File: src/rtl/sample_decimator_pkg.sv
// sample_decimator_pkg
//   Shared constants and helpers for the sample decimator slice.
//   DEF_DATA_W / DEF_FIFO_DEPTH : default AD word width and FIFO depth.
//   ACC_EXTRA_W / ACC_W         : averaging accumulator headroom and width.
//   lvl_width()                 : width of a 0..depth occupancy count.
package sample_decimator_pkg;
   localparam int DEF_DATA_W     = 12;
   localparam int DEF_FIFO_DEPTH = 8;
   localparam int ACC_EXTRA_W    = 7;
   localparam int ACC_W          = DEF_DATA_W + ACC_EXTRA_W;

   function automatic int lvl_width(input int depth);
      return $clog2(depth) + 1;
   endfunction
endpackage

File: src/rtl/sample_decimator_if.sv
// sample_decimator_if
//   Valid/ready output stream from the decimator to the demodulator.
//   out_data  : FIFO head word
//   out_valid : head word present
//   out_ready : consumer takes out_data this cycle
//   master = producer (decimator), slave = consumer.
interface sample_decimator_if
   import sample_decimator_pkg::*;
#(
   parameter int DATA_W = DEF_DATA_W
) ();
   logic [DATA_W-1:0] out_data;
   logic              out_valid;
   logic              out_ready;

   modport master (output out_data, output out_valid, input out_ready);
   modport slave  (input out_data, input out_valid, output out_ready);
endinterface

File: src/rtl/sample_decimator_fifo.sv
// sync_fifo_fwft
//   Reusable single-clock first-word-fall-through FIFO, async active-low reset.
//   i_clk, i_rst_n : clock / reset
//   i_push, i_wdata: write request and data (ignored when full unless popping)
//   i_pop          : read request (ignored when empty)
//   o_rdata        : head word, valid whenever o_empty is low
//   o_full, o_empty, o_level : registered occupancy status
module sync_fifo_fwft
   import sample_decimator_pkg::*;
#(
   parameter int DEPTH = DEF_FIFO_DEPTH,
   parameter int WIDTH = DEF_DATA_W,
   parameter int LVL_W = lvl_width(DEPTH)
) (
   input  logic             i_clk,
   input  logic             i_rst_n,
   input  logic             i_push,
   input  logic [WIDTH-1:0] i_wdata,
   input  logic             i_pop,
   output logic [WIDTH-1:0] o_rdata,
   output logic             o_full,
   output logic             o_empty,
   output logic [LVL_W-1:0] o_level
);
   localparam int PTR_W = $clog2(DEPTH);

   logic [WIDTH-1:0] r_mem [DEPTH];
   logic [PTR_W-1:0] r_wr_ptr;
   logic [PTR_W-1:0] r_rd_ptr;
   logic [LVL_W-1:0] r_level;
   logic             w_pop;
   logic             w_push;

   assign o_empty = (r_level == '0);
   assign o_full  = (r_level == LVL_W'(DEPTH));
   assign o_level = r_level;
   assign o_rdata = r_mem[r_rd_ptr];

   assign w_pop  = i_pop & ~o_empty;
   // When full, a same-cycle pop frees the head slot that wr_ptr points at.
   assign w_push = i_push & (~o_full | w_pop);

   // DEPTH is a power of two, so pointers wrap by natural overflow.
   always_ff @(posedge i_clk or negedge i_rst_n) begin
      if (!i_rst_n) begin
         for (int unsigned i = 0; i < DEPTH; i++) r_mem[i] <= '0;
         r_wr_ptr <= '0;
         r_rd_ptr <= '0;
         r_level  <= '0;
      end else begin
         if (w_push) begin
            r_mem[r_wr_ptr] <= i_wdata;
            r_wr_ptr        <= r_wr_ptr + 1'b1;
         end
         if (w_pop) r_rd_ptr <= r_rd_ptr + 1'b1;
         case ({w_push, w_pop})
            2'b10:   r_level <= r_level + 1'b1;
            2'b01:   r_level <= r_level - 1'b1;
            default: r_level <= r_level;
         endcase
      end
   end
endmodule

File: src/rtl/sample_decimator.sv
// sample_decimator
//   Turns rising edges of the rate-generator sample clock into capture strobes,
//   captures one AD word per strobe into an output FWFT FIFO.
//   clk_in, RST_n : sole clock, async active-low reset
//   en            : capture enable (FIFO keeps draining while low)
//   clk_sample    : sample clock, synchronous to clk_in
//   ad_data       : AD word, valid every cycle
//   out_if        : valid/ready output stream (master)
//   fifo_level    : stored entries 0..FIFO_DEPTH
//   overflow      : sticky, a capture was dropped; cleared by clr_ovf
//   Optional macro SAMPLE_DECIMATOR_AVG_EN adds avg_shift / short_win and
//   boxcar averaging of 2^avg_shift samples between strobes.
module sample_decimator
   import sample_decimator_pkg::*;
#(
   parameter int DATA_W     = DEF_DATA_W,
   parameter int FIFO_DEPTH = DEF_FIFO_DEPTH,
   parameter int LVL_W      = lvl_width(FIFO_DEPTH)
) (
   input  logic                 clk_in,
   input  logic                 RST_n,
   input  logic                 en,
   input  logic                 clk_sample,
   input  logic [DATA_W-1:0]    ad_data,
   sample_decimator_if.master   out_if,
   output logic [LVL_W-1:0]     fifo_level,
   output logic                 overflow,
   input  logic                 clr_ovf
`ifdef SAMPLE_DECIMATOR_AVG_EN
   ,
   input  logic [2:0]           avg_shift,
   output logic                 short_win
`endif
);
   logic              r_clk_sample_d;
   logic              r_overflow;
   logic              w_strobe;
   logic              w_full;
   logic              w_empty;
   logic              w_drop;
   logic [DATA_W-1:0] w_push_data;

   // Reset high so a clk_sample already high at reset release is not an edge.
   always_ff @(posedge clk_in or negedge RST_n) begin
      if (!RST_n) r_clk_sample_d <= 1'b1;
      else        r_clk_sample_d <= clk_sample;
   end

   assign w_strobe = clk_sample & ~r_clk_sample_d & en;
   // Full implies non-empty, so out_ready alone decides whether a pop frees space.
   assign w_drop   = w_strobe & w_full & ~out_if.out_ready;

   always_ff @(posedge clk_in or negedge RST_n) begin
      if (!RST_n)       r_overflow <= 1'b0;
      else if (w_drop)  r_overflow <= 1'b1;
      else if (clr_ovf) r_overflow <= 1'b0;
   end

   assign overflow = r_overflow;

`ifdef SAMPLE_DECIMATOR_AVG_EN
   localparam int AW = DATA_W + ACC_EXTRA_W;

   logic [AW-1:0] r_acc;
   logic [7:0]    r_cnt;
   logic          r_short_win;
   logic [7:0]    w_win;
   logic          w_win_full;

   assign w_win      = 8'd1 << avg_shift;
   assign w_win_full = (r_cnt >= w_win);

   // Window restarts at each strobe and holds once 2^avg_shift samples are in.
   always_ff @(posedge clk_in or negedge RST_n) begin
      if (!RST_n) begin
         r_acc <= '0;
         r_cnt <= '0;
      end else if (!en || w_strobe) begin
         r_acc <= '0;
         r_cnt <= '0;
      end else if (r_cnt < w_win) begin
         r_acc <= r_acc + AW'(ad_data);
         r_cnt <= r_cnt + 8'd1;
      end
   end

   always_ff @(posedge clk_in or negedge RST_n) begin
      if (!RST_n)                      r_short_win <= 1'b0;
      else if (w_strobe & ~w_win_full) r_short_win <= 1'b1;
      else if (clr_ovf)                r_short_win <= 1'b0;
   end

   assign short_win   = r_short_win;
   assign w_push_data = w_win_full ? DATA_W'(r_acc >> avg_shift) : ad_data;
`else
   assign w_push_data = ad_data;
`endif

   sync_fifo_fwft #(
      .DEPTH (FIFO_DEPTH),
      .WIDTH (DATA_W),
      .LVL_W (LVL_W)
   ) u_fifo (
      .i_clk   (clk_in),
      .i_rst_n (RST_n),
      .i_push  (w_strobe),
      .i_wdata (w_push_data),
      .i_pop   (out_if.out_ready),
      .o_rdata (out_if.out_data),
      .o_full  (w_full),
      .o_empty (w_empty),
      .o_level (fifo_level)
   );

   assign out_if.out_valid = ~w_empty;
endmodule
File: src/flat_wrapper.sv
// flat-port wrapper written by rule: the top's interface ports become plain ports
module sample_decimator_flat import sample_decimator_pkg::*;
#(
   parameter int DATA_W     = DEF_DATA_W,
   parameter int FIFO_DEPTH = DEF_FIFO_DEPTH,
   parameter int LVL_W      = lvl_width(FIFO_DEPTH)
)
  (clk_in, RST_n, en, clk_sample, ad_data, fifo_level, overflow, clr_ovf, out_if_out_data, out_if_out_valid, out_if_out_ready);
  sample_decimator_if #(.DATA_W(DATA_W)) out_if_i ();
  input  logic clk_in;
  input  logic RST_n;
  input  logic en;
  input  logic clk_sample;
  input  logic [DATA_W-1:0] ad_data;
  output logic [LVL_W-1:0] fifo_level;
  output logic overflow;
  input  logic clr_ovf;
  output wire logic [$bits(out_if_i.out_data)-1:0] out_if_out_data;
  output wire logic [$bits(out_if_i.out_valid)-1:0] out_if_out_valid;
  input wire logic [$bits(out_if_i.out_ready)-1:0] out_if_out_ready;
  assign out_if_out_data = out_if_i.out_data;
  assign out_if_out_valid = out_if_i.out_valid;
  assign out_if_i.out_ready = out_if_out_ready;
  sample_decimator #(.DATA_W(DATA_W), .FIFO_DEPTH(FIFO_DEPTH), .LVL_W(LVL_W)) u_core (.clk_in(clk_in), .RST_n(RST_n), .en(en), .clk_sample(clk_sample), .ad_data(ad_data), .out_if(out_if_i), .fifo_level(fifo_level), .overflow(overflow), .clr_ovf(clr_ovf));
endmodule
File: config.mk
export PLATFORM = ihp-sg13g2
export DESIGN_NAME = sample_decimator_flat
export DESIGN_NICKNAME = d
export VERILOG_FILES = /design/src/rtl/sample_decimator_pkg.sv /design/src/rtl/sample_decimator_if.sv /design/src/rtl/sample_decimator_fifo.sv /design/src/rtl/sample_decimator.sv /design/src/flat_wrapper.sv
export SDC_FILE = /design/constraint.sdc
export NUM_CORES = 1
export LEC_CHECK = 0
export BUFFER_PORTS_ARGS = -buffer_cell sg13g2_buf_2
export CORE_MARGIN = 25
export CORE_UTILIZATION = 60
export CTS_BUF_LIST = sg13g2_buf_2 sg13g2_buf_4 sg13g2_buf_8
export CTS_CLUSTER_DIAMETER = 40
export DETAILED_ROUTE_END_ITERATION = 6
export PLACE_DENSITY = 0.82
export SYNTH_ARGS = -nofsm -noshare
export SYNTH_HDL_FRONTEND = slang
export SYNTH_SLANG_ARGS = --single-unit
File: constraint.sdc
create_clock -name clk_in -period 1.5 [get_ports clk_in]
set_input_delay 0.45 -clock clk_in [delete_from_list [all_inputs] [get_ports clk_in]]
set_output_delay 0.45 -clock clk_in [all_outputs]
set_load 0.1 [all_outputs]
Yosys cells after proc, flatten, opt, wreduce, memory -nomap -nowiden
Index checks and enable logic that the tools add are counted.
Cells by class
  $add $sub $neg: 4
  magnitude comparators: 3
  eq/ne operators: 3
  multiplexer cells: 9
  bitwise logic cells: 13
  reductions and logical operators: 4
Operators with widths (count)
  bitwise mux 96 bit: 1
  binary-select mux 12 bit (select 3 bit): 1
  demux 12 bit (select 3 bit): 1
  2-to-1 mux 12 bit: 3
  greater-or-equal comparator 4 bit (second input constant): 2
  NOT 3 -> 4 bit: 2
  case mux 4 bit (2 select lines): 1
  adder 3 x 1 -> 3 bit (second input constant): 2
  AND 1 bit: 6
  adder 4 x 1 -> 4 bit (second input constant): 1
  equality test 4 bit (second input constant): 1
  zero test 4 bit: 1
  less-than comparator 4 x 1 -> 1 bit (second input constant): 1
  NOT 1 bit: 4
  nonzero test 2 bit: 2
  subtractor 4 x 1 -> 4 bit (second input constant): 1
  equality test 2 x 1 -> 1 bit (second input constant): 1
  equality test 2 bit (second input constant): 1
  2-to-1 mux 1 bit: 2
  logical AND 1 bit: 1
  bitwise OR 1 bit: 1
Word-level totals
  flip-flop bits (word level): 108
  output and inout bits: 18
  logic and storage cells: 49

Longest topological paths before layout
Gate-level depths: netlist of the first run.
  word-level depth: 7
  gate-level depth with buffers: 8
  gate-level depth less buffers: 4

Modules after synthesis
A second synthesis of the first run with hierarchy kept.
Unflattened totals
  cells, all modules: 335
  area, all modules: 9349.6 um^2
Modules (own cells, without submodules)
  sync_fifo_fwft: instances 1, cells an instance 327, area each 9197.2 um^2, seq. area each 5192.8 um^2
  sample_decimator: instances 1, cells an instance 8, area each 152.4 um^2, seq. area each 98.0 um^2

Worst setup path after synthesis of the first run
Ideal clock, no wire load.
  kind: reg-to-reg
  start: reg u_core.u_fifo.r_level[1] (netlist: u_core.u_fifo.o_level[1])
  end: reg u_core.u_fifo.r_level[0] (netlist: u_core.u_fifo.o_level[0])
  arrival time: 1.573 ns
  setup slack: -0.194 ns
  cell stages (with the launch flop): 7
  cells stage by stage: dfrbpq_1 buf_16 or4_2 buf_1 and2_1 or4_2 nand4_1
On the way
  longest elaborated chain between the ends: 7
  elaborated cells between the ends (all ways): 11
  classes of those cells: 3 x eq/ne; 1 x mux; 5 x bitwise; 2 x reduce/logical
Ends and longest elaborated chain
  start: declaration: line sample_decimator_fifo.sv:30  | logic [LVL_W-1:0] r_level;
  start signal: assignment: line sample_decimator_fifo.sv:57  | 2'b10: r_level <= r_level + 1'b1;
  start signal: assignment: line sample_decimator_fifo.sv:58  | 2'b01: r_level <= r_level - 1'b1;
  start signal: assignment: line sample_decimator_fifo.sv:59  | default: r_level <= r_level;
  zero test 4 bit *: line sample_decimator_fifo.sv:34  | assign o_empty = (r_level == '0);
  NOT 1 bit *
  net out_if_out_valid: line flat_wrapper.sv:19  | output wire logic [$bits(out_if_i.out_valid)-1:0] out_if_out_valid;
  AND 1 bit *: line sample_decimator_fifo.sv:39  | assign w_pop = i_pop & ~o_empty;
  bitwise OR 1 bit: line sample_decimator_fifo.sv:41  | assign w_push = i_push & (~o_full | w_pop);
  AND 1 bit: line sample_decimator_fifo.sv:41
  equality test 2 x 1 -> 1 bit or equality test 2 bit (tied branches): line sample_decimator_fifo.sv:56  | case ({w_push, w_pop})
  case mux 4 bit (2 select lines) or nonzero test 2 bit (tied branches)
The timed path passes the listed nets; every way through them passes the cells marked *.
A chain may end at the register's enable or synchronous reset.

Worst setup path in the final report of the first run
  start: reg u_core.u_fifo.r_rd_ptr[0]
  end: out out_if_out_data[4]
On the way
  longest elaborated chain between the ends: 4
Ends and longest elaborated chain
  start: declaration: line sample_decimator_fifo.sv:29  | logic [PTR_W-1:0] r_rd_ptr;
  start signal: assignment: line sample_decimator_fifo.sv:55  | if (w_pop) r_rd_ptr <= r_rd_ptr + 1'b1;
  NOT 3 -> 4 bit (not written as such): line sample_decimator_fifo.sv:37  | assign o_rdata = r_mem[r_rd_ptr];
  binary-select mux 12 bit (select 3 bit): line sample_decimator_fifo.sv:37
  2-to-1 mux 12 bit (not written as such) (2 in a row): line sample_decimator_fifo.sv:37
  end: declaration: line flat_wrapper.sv:18  | output wire logic [$bits(out_if_i.out_data)-1:0] out_if_out_data;
No other way between the ends. The select of a mux whose other input is x is not followed.

==> metrics.cfg, run 1 <==
[detailed_routing]
vias_per_cell = 6.98
firstDrtPassIters = 4
routed_wl_um = 14300
vias = 2889
routedWlPerCell_um = 34.6
drtIter0Drc = 80
ant_nets = 0
drc = 0

[cells_and_area]
drive_above_1_share_pct = 29.2
area_delta_synth_final_pct = 15.2
multiInputGateArea_um2 = 3530
finalNetCount = 419
ff_latch_area_um2 = 5300
fillCellCount = 557
final_util_pct = 71.4
final_cell_mix = dfrbpq_1, mux2_1, buf_2
n_antenna_cell = 0
final_common_cell = dfrbpq_1

[setup_path]
max_stage_delay_ps = 250
crit_slowest_cell = dfrbpq_2
cp-start-kind = flip-flop
cp-end-kind = primary output
worstPathMaxFanout = 8
cp.required_ps = 1050
critical_path.cell_chain = buf_8, mux4_1, mux2_2, buf_16
cp_num_buf_inv = 2
critPathArrivalTime_ps = 1240
critPathKind = reg -> out
crit_family = multiplexers

[run_status]
violations = fanout limit, setup timing
status = finished, violations left

[die]
ioPinCount = 36
core_area_um2 = 15000
core.rowCount = 32
initial_core_util_pct = 62.0
die_area_um2 = 30400
n_tap_cell = 0
die_y_um = 174
die_w_um = 174

[synthesis]
synth_warnings = 1
post_synth_num_cell_types = 30
synth_fp_nets = 351
ys.flop_type = dfrbpq_1
synth-seq-cells = 108
synth_area_leaders = dfrbpq_1, mux2_1, mux4_1, buf_1, buf_4
yosysTopAreaCellShare_pct = 57.0
yosysTopAreaCell = dfrbpq_1
yosysSeqAreaShare_pct = 57.0
syn_inst = 333
post_synth.cell_area_avg_um2 = 27.9
synth_area_um2 = 9280

[clocking]
cts_sinks = 108
cts_root_buffer = buf_4
cts.clk_slew.worst_paths_ps = 40
clock_latency_ps = 340
clockBufferDepth = 2
h-tree-depth = 4
cts_made_buffers = 17
cts_tree = built

[sta]
timing.slew.headroom_pct = 88.4
hold_viol_final = 0
maxSlewViolCount = 0
fin_ws_ps = -193
post-route-period-util_pct = 113
tightestPinTransition_ps = 290
period_minus_slack_ps = 1690
setup_viol = 12
max_freq_mhz = 591
drv_fanout = 1
clock_skew_ps = 5.01
grt_setup_unrepaired = true
timing.hold.ws_ps = 226

[global_route]
grt_use_total_pct = 6.47
grt_pass1_vias = 3147
grt_max_degree = 17
overflow = 0
grt_pass1_wl_um = 22400
grt_antenna_before_repair = 0

[power]
power.leakage_nw = 370
vdd_drop_max_mv = 18.8
powerDensity_nw_per_um2 = 1250

[placed_design]
dpl.hpwl_um = 10300
numPortBuffers = 35
place_congestion = 0.487

[worst_hold_path]
min_path_type = in -> reg

[flow_run]
maxCapViolCount = 0

==> power breakdown <==
group,internal [mW],total (mW),switching [mW]
Clock,0.954,1.65,0.695
Combinational,3.09,5.48,2.38
Sequential,5.67,6.20,0.531
Total,9.72,13.3,3.61
==> worst register-to-register path, stage by stage, from the launching register on <==
cell      delay, ps
dfrbpq_1        240
nand2b_2         80
nor4_2          240
or4_1           190
buf_1           140
mux2_2          200
==> final timing paths <==
kind	start	endpoint	slack, ps	cells after the start
max	u_core.u_fifo.r_rd_ptr[0]	out_if_out_data[4]	-190	4
min	clk_sample	u_core.r_clk_sample_d	230	2
max reg2reg	u_core.u_fifo.o_level[3]	u_core.u_fifo.r_mem[36]	290	5
min reg2reg	u_core.overflow	u_core.overflow	290	2
max in group asynchronous	RST_n	u_core.u_fifo.r_mem[30]	720	3
min in group asynchronous	RST_n	u_core.u_fifo.o_level[3]	340	1
==> sequential cells by signal (all words and copies together), names as in the netlist <==
signal,flops
u_core.overflow,1
u_core.r_clk_sample_d,1
u_core.u_fifo.o_level,4
u_core.u_fifo.r_mem,96
u_core.u_fifo.r_rd_ptr,3
u_core.u_fifo.r_wr_ptr,3
==> through the flow <==
step / worst slack, ps / power, mW / setup TNS (ps) / std cells / instance area (um^2)
after global placement: 51.3 / 11.6 / 0 / 380 / 10100
final: -193 / 13.3 / -2110 / 414 / 10700
after floorplan: -44.3 / 9.67 / -44.3 / 333 / 9340
after global routing: -262 / 13.8 / -2960 / 414 / 10700
after CTS: -210 / 13.4 / -2360 / 414 / 10700
after detailed placement: 24.8 / 11.7 / 0 / 380 / 10100
==> synthesized netlist by cell type, drive strengths merged (2+ instances only) <==
cell type / n
and4: 2
xor2: 2
dfrbpq: 108
and3: 3
or4: 4
nor2: 2
xnor2: 4
buf: 38
nand4: 4
nand2b: 3
a21oi: 3
nor2b: 2
inv: 4
nand2: 3
o21ai: 3
nor4: 4
a221oi: 2
mux4: 24
nand3: 5
mux2: 109
nand3b: 2
==> what timing repair did <==
| action | in CTS | in global routing |
|---|---|---|
| setup endpoints to repair | 13 | 13 |
| resized for setup | 11 | 2 |
| setup buffers | 2 | 0 |
| pin swaps | 0 | 0 |
| hold endpoints to repair | 0 | 0 |
| hold buffers | 0 | 0 |
==> area by class of cell <==
cell class                      instances  share of cell area (%)
Clock inverter                          4                   0.204
Multi-Input combinational cell        183                    33.1
Sequential cell                       108                    49.5
Inverter                                4                   0.204
Timing Repair Buffer                   87                    12.4
Clock buffer                           28                    4.60
==> cells by family after synthesis <==
group	share of synthesized area (%)
simple gates	4.79
flops	57.0
buf+inv	5.16
compound gates	0.899
xor+xnor	0.938
mux	31.2
==> metal layers <==
layer   global-route usage [%]  vias to the layer above  wire, um
Metal4                       0                        0       189
Metal2                    17.1                     1375      8030
Metal3                    9.59                       33      6100
Metal5                       0                        -         0
Metal1                       -                     1481         -
(Power assumes the default switching activity.)
==> inputs of run 2 (changes only) <==
--- a/config.mk
+++ b/config.mk
@@ -6,6 +6,7 @@
 export NUM_CORES = 1
 export LEC_CHECK = 0
 export BUFFER_PORTS_ARGS = -buffer_cell sg13g2_buf_2
+export CORE_ASPECT_RATIO = 0.5
 export CORE_MARGIN = 25
 export CORE_UTILIZATION = 60
 export CTS_BUF_LIST = sg13g2_buf_2 sg13g2_buf_4 sg13g2_buf_8
==> metrics.cfg, run 2 (same netlist as run 1, synthesis figures left out) <==
[global_route]
overflow = 0  ; unchanged
grt_use_total_pct = 6.85  ; +0.38 points
grt_pass1_vias = 3321  ; +5.5%
grt_pass1_wl_um = 24300  ; +8.5%
grt_max_degree = 17  ; unchanged
grt_antenna_before_repair = 0  ; unchanged

[power]
vdd_drop_max_mv = 13.5  ; -29%
seqPwrFrac_pct = 45.6  ; -0.9 points
powerDensity_nw_per_um2 = 1260  ; +1.0%
internal_power_mw = 9.88  ; +1.7%
power_mw = 13.6  ; +2.2%
power.leakage_nw = 338  ; -8.4%
switching_power_mw = 3.74  ; +3.6%
clkPwrFrac_pct = 12.4  ; about the same
swShare_pct = 27.5  ; +0.37 points
combPwrFrac_pct = 42.0  ; +0.9 points

[detailed_routing]
ant_nets = 0  ; unchanged
drc = 0  ; unchanged
vias_per_cell = 7.10  ; +1.8%
routed_wl_um = 15900  ; +11%
firstDrtPassIters = 4  ; unchanged
routedWlPerCell_um = 37.8  ; +9.2%
drtIter0Drc = 178  ; +120%
vias = 2984  ; +3.3%

[setup_path]
critPathKind = reg -> out
worstReg2RegEnd = u_core.u_fifo.r_mem[89]
cp-start-kind = flip-flop
worstReg2RegStart = u_core.u_fifo.o_level[3]
cp.required_ps = 1050  ; about the same
critPathArrivalTime_ps = 1130  ; -110 ps
rr_worst_depth = 5  ; unchanged
worstPathMaxFanout = 7  ; -1
r2r_slack_ps = 220  ; -70 ps
cp-end-kind = primary output

[run_status]
status = finished, violations left
violations = fanout limit, setup timing

[cells_and_area]
final_common_cell = dfrbpq_1
finalNetCount = 425  ; +1.4%
area_delta_synth_final_pct = 16.5
instances_no_fill = 420  ; +1.4%
fillCellCount = 526  ; -5.6%
largest_reg_flops = 96  ; unchanged
n_antenna_cell = 0  ; unchanged
final_cell_mix = dfrbpq_1, mux2_1, buf_2
drive_above_1_share_pct = 28.1  ; -1.1 points
regMostFlops = u_core.u_fifo.r_mem

[worst_hold_path]
holdCritStartpoint = u_core.overflow
hold-path-endpoint = u_core.overflow
min_path_type = reg -> reg
min_path_cells = 2  ; unchanged

[die]
initial_core_util_pct = 63.7  ; +1.7 points
n_tap_cell = 0  ; unchanged
core.rowCount = 22  ; -31%
die_area_um2 = 31200  ; +2.5%
ioPinCount = 36  ; unchanged
die_y_um = 138  ; -21%
die_w_um = 226  ; +30%
core_area_um2 = 14600  ; -2.7%

[placed_design]
placed_cells = 379  ; -0.26%
numPortBuffers = 35  ; unchanged
dpl.hpwl_um = 11400  ; +11%
place_congestion = 0.478  ; -1.9%

[clocking]
clock_latency_ps = 240  ; -100 ps
cts_sinks = 108  ; unchanged
cts_tree = built
clockBufferDepth = 2  ; unchanged
cts.clk_slew.worst_paths_ps = 40  ; about the same
cts_root_buffer = buf_8
cts_made_buffers = 17  ; unchanged
h-tree-depth = 4  ; unchanged

[sta]
drv_fanout = 1  ; unchanged
clock_skew_ps = 6.14  ; +1.14 ps
tightestPinTransition_ps = 281  ; -9.22 ps
hold_viol_final = 0  ; unchanged
post-route-period-util_pct = 105  ; -7.5 points
maxSlewViolCount = 0  ; unchanged
timing.hold.ws_ps = 297  ; +70.8 ps
period_minus_slack_ps = 1580  ; -112 ps
fin_ws_ps = -81.3  ; +112 ps
max_freq_mhz = 632  ; +7.1%
setup_viol = 12  ; unchanged
grt_setup_unrepaired = true
timing.slew.headroom_pct = 88.8  ; +0.37 points

[flow_run]
maxCapViolCount = 0  ; unchanged

## run 2: changes by cell type in the layout (fill, tap and decap cells not counted), sizes merged
cell / delta
buf: +6
## run 2: how the worst max path moves through the flow
stage	startpoint	endpoint	slack (ps)	cells after the start
3_5_place_dp	out_if_out_ready	u_core.u_fifo.r_mem[64]	-10	5
5_1_grt	u_core.u_fifo.r_rd_ptr[0]	out_if_out_data[11]	-140	5
2_1_floorplan	u_core.u_fifo.o_level[2]	u_core.u_fifo.o_level[0]	-40	6
6_report	u_core.u_fifo.r_rd_ptr[0]	out_if_out_data[8]	-80	5
3_3_place_gp	u_core.u_fifo.r_rd_ptr[0]	out_if_out_data[1]	30	4
4_1_cts	u_core.u_fifo.r_rd_ptr[0]	out_if_out_data[6]	-100	5
## run 2: metal layers
metal | part of all wire, % | wire, um | GRT usage (%) | vias to the layer above
Metal2 | 53 | 8440 | 16.5 | 1423
Metal3 | 45 | 7060 | 11.3 | 64
Metal1 | - | - | - | 1495
Metal5 | 0.013 | 2 | 0 | -
Metal4 | 2.2 | 345 | 0.126 | 2
## run 2: timing repair
action,CTS,global route
hold buffers,0,0
setup buffers,8,3
setup endpoints to repair,12,12
resized for setup,13,3
## run 2: critical path: stages (launching register included)
cell and delay (ps):
dfrbpq_2 220, buf_8 100, buf_16 80, mux4_1 230, mux2_2 160, buf_16 100
## run 2: final cells by class
class,count,area [um^2],area share [%]
multi-input cells,183,3530,32.7
clock inverters,4,21.8,0.201
clock buffers,28,501,4.63
repair buffers,93,1440,13.3
inverters,4,21.8,0.201
flip-flops and latches,108,5300,49.0
## run 2: per-stage QoR
stage	cell area [um^2]	setup WS [ps]	util (%)	setup TNS (ps)
CTS	10800	-101	74.2	-1030
global route	10800	-144	74.2	-1590
detailed placement	10100	-12.8	69.1	-79.0
global placement	10100	25.5	69.1	0
floorplan	9340	-44.3	-	-44.3
finish	10800	-81.3	74.2	-829
## run 2: power by group through the flow
stage | clock network [mW] | logic (mW) | registers [mW]
finish | 1.69 | 5.72 | 6.21
global route | 1.82 | 5.97 | 6.30
CTS | 1.71 | 5.76 | 6.21
detailed placement | 0 | 5.49 | 6.24
global placement | 0 | 5.40 | 6.16
floorplan | 0 | 3.56 | 6.11
==> inputs of run 3 (changes only) <==
--- a/config.mk
+++ b/config.mk
@@ -6,13 +6,14 @@
 export NUM_CORES = 1
 export LEC_CHECK = 0
 export BUFFER_PORTS_ARGS = -buffer_cell sg13g2_buf_2
+export CAP_MARGIN = 15
 export CORE_ASPECT_RATIO = 0.5
 export CORE_MARGIN = 25
 export CORE_UTILIZATION = 60
 export CTS_BUF_LIST = sg13g2_buf_2 sg13g2_buf_4 sg13g2_buf_8
 export CTS_CLUSTER_DIAMETER = 40
 export DETAILED_ROUTE_END_ITERATION = 6
-export PLACE_DENSITY = 0.82
+export PLACE_DENSITY = 0.89
 export SYNTH_ARGS = -nofsm -noshare
 export SYNTH_HDL_FRONTEND = slang
 export SYNTH_SLANG_ARGS = --single-unit
==> metrics.cfg, run 3 (same netlist as run 1, synthesis figures left out) <==
[run_status]
status = finished, violations left
violations = fanout limit, setup timing

[power]
powerDensity_nw_per_um2 = 1270  ; +1.1%
power.leakage_nw = 349  ; +3.1%
power_mw = 13.6  ; +0.20%
vdd_drop_max_mv = 12.1  ; -10%

[setup_path]
crit_slowest_cell = mux4_1
crit_start = u_core.u_fifo.r_rd_ptr[0]
cp.required_ps = 1050  ; about the same
cp-end-kind = primary output
max_stage_delay_ps = 230  ; about the same
cp-start-kind = flip-flop
critPathKind = reg -> out
critPathArrivalTime_ps = 1130  ; about the same
worstPathMaxFanout = 7  ; unchanged
critical_path.cell_chain = buf_1, buf_8, mux4_1, mux2_2, buf_16
worstReg2RegStart = u_core.u_fifo.o_level[3]

[sta]
hold_viol_final = 0  ; unchanged
setup_viol = 12  ; unchanged
timing.hold.ws_ps = 311  ; +14.1 ps
drv_fanout = 1  ; unchanged
max_freq_mhz = 632  ; about the same
tightestPinTransition_ps = 297  ; +16.1 ps
grt_setup_unrepaired = true
clock_skew_ps = 3.28  ; -2.87 ps
post-route-period-util_pct = 105  ; about the same
fin_ws_ps = -82.4  ; -1.18 ps
maxSlewViolCount = 0  ; unchanged
period_minus_slack_ps = 1580  ; +1.18 ps
timing.slew.headroom_pct = 88.2  ; -0.64 points

[placed_design]
numPortBuffers = 35  ; unchanged
placed_cells = 381  ; +0.53%
place_area_um2 = 10100  ; +0.23%
dpl.hpwl_um = 11600  ; +1.1%
place_congestion = 0.476  ; -0.36%

[global_route]
grt_antenna_before_repair = 0  ; unchanged
grt_pass1_wl_um = 25700  ; +5.8%
grt_use_total_pct = 7.29  ; +0.44 points
grt_pass1_vias = 3379  ; +1.7%
overflow = 0  ; unchanged
grt_max_degree = 17  ; unchanged

[cells_and_area]
instances_no_fill = 417  ; -0.71%
finalNetCount = 422  ; -0.71%
final_cell_mix = dfrbpq_1, mux2_1, buf_2
stdcell_area_um2 = 10700  ; -0.89%
largest_reg_flops = 96  ; unchanged
final_common_cell = dfrbpq_1
drive_above_1_share_pct = 28.5  ; +0.44 points
n_antenna_cell = 0  ; unchanged
regMostFlops = u_core.u_fifo.r_mem
area_delta_synth_final_pct = 15.5

[clocking]
cts_sinks = 108  ; unchanged
clockBufferDepth = 2  ; unchanged
h-tree-depth = 4  ; unchanged
cts.clk_slew.worst_paths_ps = 40  ; about the same
cts_root_buffer = buf_8
clock_latency_ps = 240  ; about the same
cts_made_buffers = 17  ; unchanged
cts_tree = built

[detailed_routing]
vias = 3083  ; +3.3%
firstDrtPassIters = 4  ; unchanged
vias_per_cell = 7.39  ; +4.1%
drtIter0Drc = 233  ; +31%
ant_nets = 0  ; unchanged
drc = 0  ; unchanged
routedWlPerCell_um = 40.5  ; +7.2%
routed_wl_um = 16900  ; +6.4%

[worst_hold_path]
holdCritStartpoint = u_core.overflow
min_path_type = reg -> reg

[die]
ioPinCount = 36  ; unchanged
die_w_um = 226  ; unchanged
die_area_um2 = 31200  ; unchanged
core_area_um2 = 14600  ; unchanged
die_y_um = 138  ; unchanged
initial_core_util_pct = 63.7  ; unchanged
n_tap_cell = 0  ; unchanged
core.rowCount = 22  ; unchanged

[flow_run]
maxCapViolCount = 0  ; unchanged

-- run 3: timing repair --
item / in CTS / in global routing
hold buffers: 0 / 0
setup endpoints to repair: 12 / 12
setup buffers: 2 / 3
cloned: 0 / 0
gates resized for setup: 6 / 5
-- run 3: layer usage --
layer	routed length, um	track usage, %	part of all wire [%]	vias to the layer above
Metal2	9050	18.1	54	1526
Metal4	532	0.195	3.2	0
Metal1	-	-	-	1487
Metal5	0	0	0	-
Metal3	7300	11.6	43	70
-- run 3: power by group --
group	total (mW)	internal [mW]	switching (mW)
clock network	1.71	0.975	0.730
logic	5.71	3.15	2.56
registers	6.23	5.67	0.556
-- run 3: critical path: cells and delay by family (launching register included) --
kind,cells,cell delay (ps)
mux,2,400
flops,1,210
buf+inv,3,290
-- run 3: per-stage QoR --
stage	setup WS (ps)	utilization (%)	setup TNS, ps
5_1_grt	-138	73.6	-1450
6_report	-82.4	73.6	-765
2_1_floorplan	-44.3	-	-44.3
3_5_place_dp	-58.3	69.3	-457
4_1_cts	-90.9	73.4	-917
3_3_place_gp	49.5	69.3	0
-- run 3: final cells by class --
class                           instances  area (um^2)
Clock buffer                           28          501
Clock inverter                          4         21.8
Multi-Input combinational cell        183         3530
Timing Repair Buffer                   90         1350
Sequential cell                       108         5300
Fill cell                             497         3850
Inverter                                4         21.8
-- run 3: final timing paths --
path / end / cells past startpoint / slack, ps
setup / recovery: out_if_out_data[2] / 5 / -80
hold / removal: u_core.overflow / 2 / 310
setup reg to reg: u_core.u_fifo.r_mem[36] / 5 / 220
hold reg to reg: u_core.overflow / 2 / 310
max in group asynchronous: u_core.u_fifo.r_mem[57] / 3 / 580
min in group asynchronous: u_core.u_fifo.r_mem[87] / 2 / 590
